$ cat config.mk
export PLATFORM = asap7
export DESIGN_NAME = ascon_decrypt
export DESIGN_NICKNAME = d
export VERILOG_FILES = /design/src/rtl/ascon_pack.sv /design/src/rtl/ascon_round.sv /design/src/rtl/ascon_decrypt.sv
export SDC_FILE = /design/constraint.sdc
export NUM_CORES = 2
export LEC_CHECK = 0
export BUFFER_PORTS_ARGS = -buffer_cell BUFx2_ASAP7_75t_R
export CAP_MARGIN = 0
export CELL_PAD_IN_SITES_DETAIL_PLACEMENT = 0
export CELL_PAD_IN_SITES_GLOBAL_PLACEMENT = 1
export CORE_MARGIN = 3
export CORE_UTILIZATION = 30
export CORNER = BC
export CTS_BUF_LIST = BUFx8_ASAP7_75t_R
export DETAILED_ROUTE_END_ITERATION = 7
export PLACE_DENSITY_LB_ADDON = 0.1
export SLEW_MARGIN = 20
export SYNTH_ARGS = -nofsm -noshare
export SYNTH_HDL_FRONTEND = slang
export SYNTH_SLANG_ARGS = --single-unit
$ cat constraint.sdc
# times in ps, capacitances in fF
create_clock -name clock_i -period 300 [get_ports clock_i]
set_input_delay 30 -clock clock_i [delete_from_list [all_inputs] [get_ports clock_i]]
set_output_delay 30 -clock clock_i [all_outputs]
set_load 1 [all_outputs]
$ cat src/rtl/ascon_pack.sv
// Shared Ascon-128 types, constants and helpers for the encrypt/decrypt datapaths.
// Word 0 of type_state is S0, the rate word.
package ascon_pack;

  typedef logic [4:0][63:0] type_state;

  localparam logic [63:0] ASCON_IV = 64'h80400C0600000000;
  localparam logic [63:0] PAD_WORD = 64'h8000000000000000;

  typedef enum logic [3:0] {
    IDLE,
    INIT,
    WAIT_AD,
    PERM_AD,
    PAD_AD,
    WAIT_CT,
    PERM_CT,
    FINAL,
    DONE
  } type_dec_fsm;

  function automatic logic [7:0] round_const(input logic [3:0] r);
    return {4'hF - r, r};
  endfunction

  function automatic logic [63:0] rotr(input logic [63:0] x, input int unsigned n);
    return (x >> n) | (x << (64 - n));
  endfunction

endpackage

$ cat src/rtl/ascon_round.sv
// One combinational Ascon permutation round: constant addition, bit-sliced
// 5-bit S-box across all 64 columns, then per-word linear diffusion.
module ascon_round
  import ascon_pack::*;
(
  input  type_state  state_i,
  input  logic [3:0] round_i,
  output type_state  state_o
);

  type_state   added;
  type_state   subst;
  logic [63:0] x0, x1, x2, x3, x4;
  logic [63:0] t0, t1, t2, t3, t4;
  logic [63:0] y0, y1, y2, y3, y4;

  always_comb begin
    added    = state_i;
    added[2] = state_i[2] ^ {56'd0, round_const(round_i)};
  end

  // Chi-like core of the S-box, evaluated on 64 columns in parallel.
  always_comb begin
    x0 = added[0] ^ added[4];
    x1 = added[1];
    x2 = added[2] ^ added[1];
    x3 = added[3];
    x4 = added[4] ^ added[3];
    t0 = ~x0 & x1;
    t1 = ~x1 & x2;
    t2 = ~x2 & x3;
    t3 = ~x3 & x4;
    t4 = ~x4 & x0;
    y0 = x0 ^ t1;
    y1 = x1 ^ t2;
    y2 = x2 ^ t3;
    y3 = x3 ^ t4;
    y4 = x4 ^ t0;
    subst[0] = y0 ^ y4;
    subst[1] = y1 ^ y0;
    subst[2] = ~y2;
    subst[3] = y3 ^ y2;
    subst[4] = y4;
  end

  always_comb begin
    state_o[0] = subst[0] ^ rotr(subst[0], 19) ^ rotr(subst[0], 28);
    state_o[1] = subst[1] ^ rotr(subst[1], 61) ^ rotr(subst[1], 39);
    state_o[2] = subst[2] ^ rotr(subst[2], 1)  ^ rotr(subst[2], 6);
    state_o[3] = subst[3] ^ rotr(subst[3], 10) ^ rotr(subst[3], 17);
    state_o[4] = subst[4] ^ rotr(subst[4], 7)  ^ rotr(subst[4], 41);
  end

endmodule

$ cat src/rtl/ascon_decrypt.sv
// Iterative Ascon-128 authenticated decryption: one round per clock, AD and
// ciphertext words in over valid/ready, plaintext strobed out, tag checked at the end.
module ascon_decrypt
  import ascon_pack::*;
#(
  parameter logic [63:0] IV = ASCON_IV
) (
  input  logic         clock_i,
  input  logic         reset_i,
  input  logic         start_i,
  input  logic [127:0] key_i,
  input  logic [127:0] nonce_i,
  input  logic [127:0] tag_i,
  input  logic [3:0]   ad_blocks_i,
  input  logic [3:0]   ct_blocks_i,
  input  logic [63:0]  data_i,
  input  logic         data_valid_i,
  output logic         data_ready_o,
  output logic [63:0]  plain_o,
  output logic         plain_valid_o,
  output logic         busy_o,
  output logic         done_o,
  output logic         tag_ok_o
);

  type_dec_fsm  state;
  type_dec_fsm  state_next;
  type_state    s;
  type_state    round_out;
  logic [3:0]   rnd;
  logic [3:0]   ad_cnt;
  logic [3:0]   ct_cnt;
  logic [127:0] key;
  logic [127:0] tag;
  logic [63:0]  plain;
  logic         plain_valid;
  logic         tag_ok;
  logic         hs;
  logic         last_round;

  ascon_round u_round (
    .state_i (s),
    .round_i (rnd),
    .state_o (round_out)
  );

  assign hs         = data_valid_i && data_ready_o;
  assign last_round = (rnd == 4'd11);

  always_ff @(posedge clock_i) begin
    if (reset_i) state <= IDLE;
    else         state <= state_next;
  end

  always_comb begin
    state_next = state;
    case (state)
      IDLE:    if (start_i) state_next = INIT;
      INIT:    if (last_round) state_next = (ad_cnt != 4'd0) ? WAIT_AD : WAIT_CT;
      WAIT_AD: if (hs) state_next = PERM_AD;
      PERM_AD: if (last_round) state_next = (ad_cnt != 4'd0) ? WAIT_AD : PAD_AD;
      PAD_AD:  if (last_round) state_next = WAIT_CT;
      WAIT_CT: begin
        if (ct_cnt == 4'd0) state_next = FINAL;
        else if (hs)        state_next = PERM_CT;
      end
      PERM_CT: if (last_round) state_next = WAIT_CT;
      FINAL:   if (last_round) state_next = DONE;
      DONE:    state_next = IDLE;
      default: state_next = IDLE;
    endcase
  end

  always_comb begin
    data_ready_o = 1'b0;
    busy_o       = 1'b1;
    done_o       = 1'b0;
    case (state)
      IDLE:    busy_o = 1'b0;
      WAIT_AD: data_ready_o = 1'b1;
      WAIT_CT: data_ready_o = (ct_cnt != 4'd0);
      DONE: begin
        busy_o = 1'b0;
        done_o = 1'b1;
      end
      default: ;
    endcase
  end

  assign plain_o       = plain;
  assign plain_valid_o = plain_valid;
  assign tag_ok_o      = tag_ok;

  // Datapath: state words, round counter, block counters and result registers.
  always_ff @(posedge clock_i) begin
    if (reset_i) begin
      s           <= '0;
      rnd         <= 4'd0;
      ad_cnt      <= 4'd0;
      ct_cnt      <= 4'd0;
      key         <= '0;
      tag         <= '0;
      plain       <= 64'd0;
      plain_valid <= 1'b0;
      tag_ok      <= 1'b0;
    end else begin
      plain_valid <= 1'b0;
      case (state)
        IDLE: begin
          if (start_i) begin
            key    <= key_i;
            tag    <= tag_i;
            ad_cnt <= ad_blocks_i;
            ct_cnt <= ct_blocks_i;
            s      <= {nonce_i[63:0], nonce_i[127:64], key_i[63:0], key_i[127:64], IV};
            rnd    <= 4'd0;
            tag_ok <= 1'b0;
          end
        end
        INIT: begin
          s   <= round_out;
          rnd <= rnd + 4'd1;
          if (last_round) begin
            s[3] <= round_out[3] ^ key[127:64];
            s[4] <= round_out[4] ^ key[63:0] ^ ((ad_cnt == 4'd0) ? 64'd1 : 64'd0);
          end
        end
        WAIT_AD: begin
          if (hs) begin
            s[0]   <= s[0] ^ data_i;
            ad_cnt <= ad_cnt - 4'd1;
            rnd    <= 4'd6;
          end
        end
        PERM_AD: begin
          s   <= round_out;
          rnd <= rnd + 4'd1;
          if (last_round && ad_cnt == 4'd0) rnd <= 4'd5;
        end
        // Entered with rnd = 5: one cycle for the pad word, then rounds 6..11.
        PAD_AD: begin
          if (rnd == 4'd5) begin
            s[0] <= s[0] ^ PAD_WORD;
            rnd  <= 4'd6;
          end else begin
            s   <= round_out;
            rnd <= rnd + 4'd1;
            if (last_round) s[4] <= round_out[4] ^ 64'd1;
          end
        end
        WAIT_CT: begin
          if (ct_cnt == 4'd0) begin
            s[0] <= s[0] ^ PAD_WORD;
            s[1] <= s[1] ^ key[127:64];
            s[2] <= s[2] ^ key[63:0];
            rnd  <= 4'd0;
          end else if (hs) begin
            plain       <= s[0] ^ data_i;
            plain_valid <= 1'b1;
            s[0]        <= data_i;
            ct_cnt      <= ct_cnt - 4'd1;
            rnd         <= 4'd6;
          end
        end
        PERM_CT: begin
          s   <= round_out;
          rnd <= rnd + 4'd1;
        end
        FINAL: begin
          s   <= round_out;
          rnd <= rnd + 4'd1;
          if (last_round)
            tag_ok <= ({round_out[3] ^ key[127:64], round_out[4] ^ key[63:0]} == tag);
        end
        DONE: ;
        default: ;
      endcase
    end
  end

endmodule

==> impl_results.md <==
* Hold slack at approximately 9.5 ps
* Element type at the critical path start: flip-flop
* Max-slew headroom at 0.2283
* Total die area at ~3600 µm²
* CTS Buf Count at about 100
* Worst Skew at 7.694 ps
* Final Hold Vio Count at 0
* Mapped Cells at around 6800
* Total GRT Usage at 0.1468
* Max Slew Vio Count at 0
* Ys async rst share at 0
* Post-Route Setup TNS at -97.10 ps
* Grt ovf at 0
* Filler cell count at approximately 15000
* Routed vias/inst at 7.930
* Mapped Area at about 900 µm²
* GRT M3 Usage at 0.2832
* Least-Margin Pin Slew at ~250 ps
* Crit path max fanout at 3
* Worst setup margin at -43.30 ps
* Worst-case clock buffer depth at 4
* FMAX at approximately 2900 MHz
* Predominant post-synthesis flop cell: DFFHQNx1
* WL final at approximately 47000 µm
* Die X at around 60 µm
* Nets at around 11000
* Starting density of the core at 0.3023
* Setup Viol. Count Final at 24
* Gp weighted congestion at ~0.7
* Antenna Diode Count at 0
* Crit path DAT at ~430 ps
* GR Util M4 at 0.06226
* I/O Buffers at 528
* Die Y at ~60 µm
* Ys Warns at 1
* Yosys top cell area share at 0.2303
* CP required at 389 ps
* Std-Cell Core Area at just under 3000 µm²
* Row count at around 200
* Proportion of layout cells with a drive suffix above 1 at 0.6646
* Synth top cells by count: XNOR2x2, DFFHQNx1, NAND2x1
* Area leader, netlist: XNOR2x2
* Clock Tree Root: BUFx8
* Crit end category: flip-flop
* Mean area per synthesized cell at 0.1286 µm²
* Final HPWL DP at approximately 39000 µm
* Unrepaired setup endpoints after global routing: true
* Status: finished, violations left
* Area growth, synth to finish at 35.63%
* CTS clk-pin slew, worst paths at between 10 and 15 ps
* DR iter-0 viols at around 1800
* HP Class: in -> reg
* Synth cell types at 49
* Global routing's busiest layer: M2
* Drc violations at 0
* Pin count of the biggest net entering global routing at 83
* Syn nets at 7286
* Io pins at around 530
* Drt wl/cell at 4.350 µm
* Vias in the first global route at ~70000
* Worst skew pair latency at approximately 98 ps
* Clk sinks at 658
* Critical-path top delay cell: DFFHQNx1
* Placed cell area at ~1000 µm²
* Count leader, synth: XNOR2x2
* GR Layer Usage M2 at 0.3277
* CP Cell Sequence: XNOR2x1, AND2x2, XNOR2x2, XNOR2x1, XNOR2x2, XNOR2x2, AOI21x1, AND5x1, AND5x1, AND5x1, AO21x2
* Yosys reg bits at about 660
* Post-DRT Antenna Nets at 0
* Maxcap violations at 0
* First-pass GRT wire length at 59090 µm
* Tcrit/Tclk final at 1.144
* Sequential cell area fraction in the yosys report at 0.2185
* Via count at roughly 86000
* Minimum clock period at about 340 ps
* Slowest stage delay, CP at around 43 ps
* Critical path class: reg -> reg
* H-tree depth at 3
* Final instance area at 1191 µm²
* CTS tree: built
* Failing checks: negative setup slack
* Main area contributors after synthesis: XNOR2x2, DFFHQNx1, OA211x2
* Drt first pass iters at 6
## cell type report
type | instances | area, µm² | share of cell area
Tap cell | 599 | 17.47 | 0.01467
Multi-Input combinational cell | 5133 | 622.6 | 0.5227
Timing Repair Buffer | 3933 | 317.9 | 0.2669
Sequential cell | 658 | 192.1 | 0.1613
Clock inverter | 56 | 3.062 | 0.002571
Clock buffer | 122 | 21.35 | 0.01792
Inverter | 376 | 16.55 | 0.01389
## critical path, delay by kind of cell, from the launching register on
kind / cells / cell delay (ps)
AOI/OAI and AO/OA: 2 / 27
and+or+nand+nor: 4 / 109
DFF: 1 / 43
xor gates and xnor gates: 5 / 143
## repair_timing
action | CTS | global route
setup buffers | 31 | 31
hold endpoints to repair | 658 | 172
endpoints found under the setup margin | 52 | 118
hold buffers | 1742 | 404
pin swaps | 37 | 38
gates cloned | 0 | 9
resized for setup | 42 | 79
## registers in the layout (all words and copies together), names as in the netlist, 4 cells and up
name	cells
rnd	4
s	320
ct_cnt	4
ad_cnt	4
state	4
tag	128
plain_o	64
key	128
## layout by cell type, fill, tap and decap left out, types with 19 or more instances in the layout
cell type  instances
OA21x2           158
AO32x1           118
XOR2x2           412
INVx2             22
AOI221x1          20
AND2x2           114
BUFx3           1075
OR2x2             91
AOI21x1           83
AND3x1           233
NAND2x1          638
OAI21x1           36
BUFx2           2672
DFFHQNx1         641
NOR2x1           286
AO221x1          142
INVx1            398
XNOR2x2         1261
OR3x1            141
AO21x1           540
BUFx6f           151
BUFx8            122
AOI22x1           19
OR4x1             34
NOR3x1            21
OA211x2          606
AND4x1            36
## worst paths after layout
kind	from	cells past startpoint	slack, ps	end
worst max-delay path	s[288]	11	-43	tag_ok_o
worst min-delay path	nonce_i[117]	5	9	s[245]
worst max register to register	s[288]	11	-43	tag_ok_o
worst min register to register	s[261]	2	58	s[261]
## kinds of logic (layout without fill, tap and decap cells)
logic type / count (synthesis) / count (layout) / synth area share
flip-flops: 658 / 658 / 0.2185
buffers and inverters: 1035 / 4487 / 0.07448
AND/OR/NAND/NOR: 1666 / 1666 / 0.1710
AO/OA/AOI/OAI: 1781 / 1781 / 0.2279
XOR/XNOR: 1686 / 1686 / 0.3082
## layer usage
metal	vias to the layer above	part of all wire	wire, µm
M1	29940	-	-
M2	49640	0.38	18110
M3	5938	0.46	21590
M4	732	0.12	5499
M5	10	0.044	2099
M6	0	0.000085	4
M7	-	0	0
## metrics by stage
step | cells | setup slack, ps | util
floorplan | 6826 | -26.34 | -
global placement | 8487 | -61.03 | 0.3439
detailed placement | 8487 | -58.93 | 0.3439
CTS | 10440 | -32.81 | 0.3975
global route | 10880 | -43.28 | 0.4101
finish | 10880 | -43.30 | 0.4101
Power is left out: the tool's default activity adds up to more than one toggle a clock period on the data nets, which glitch-free logic cannot reach.
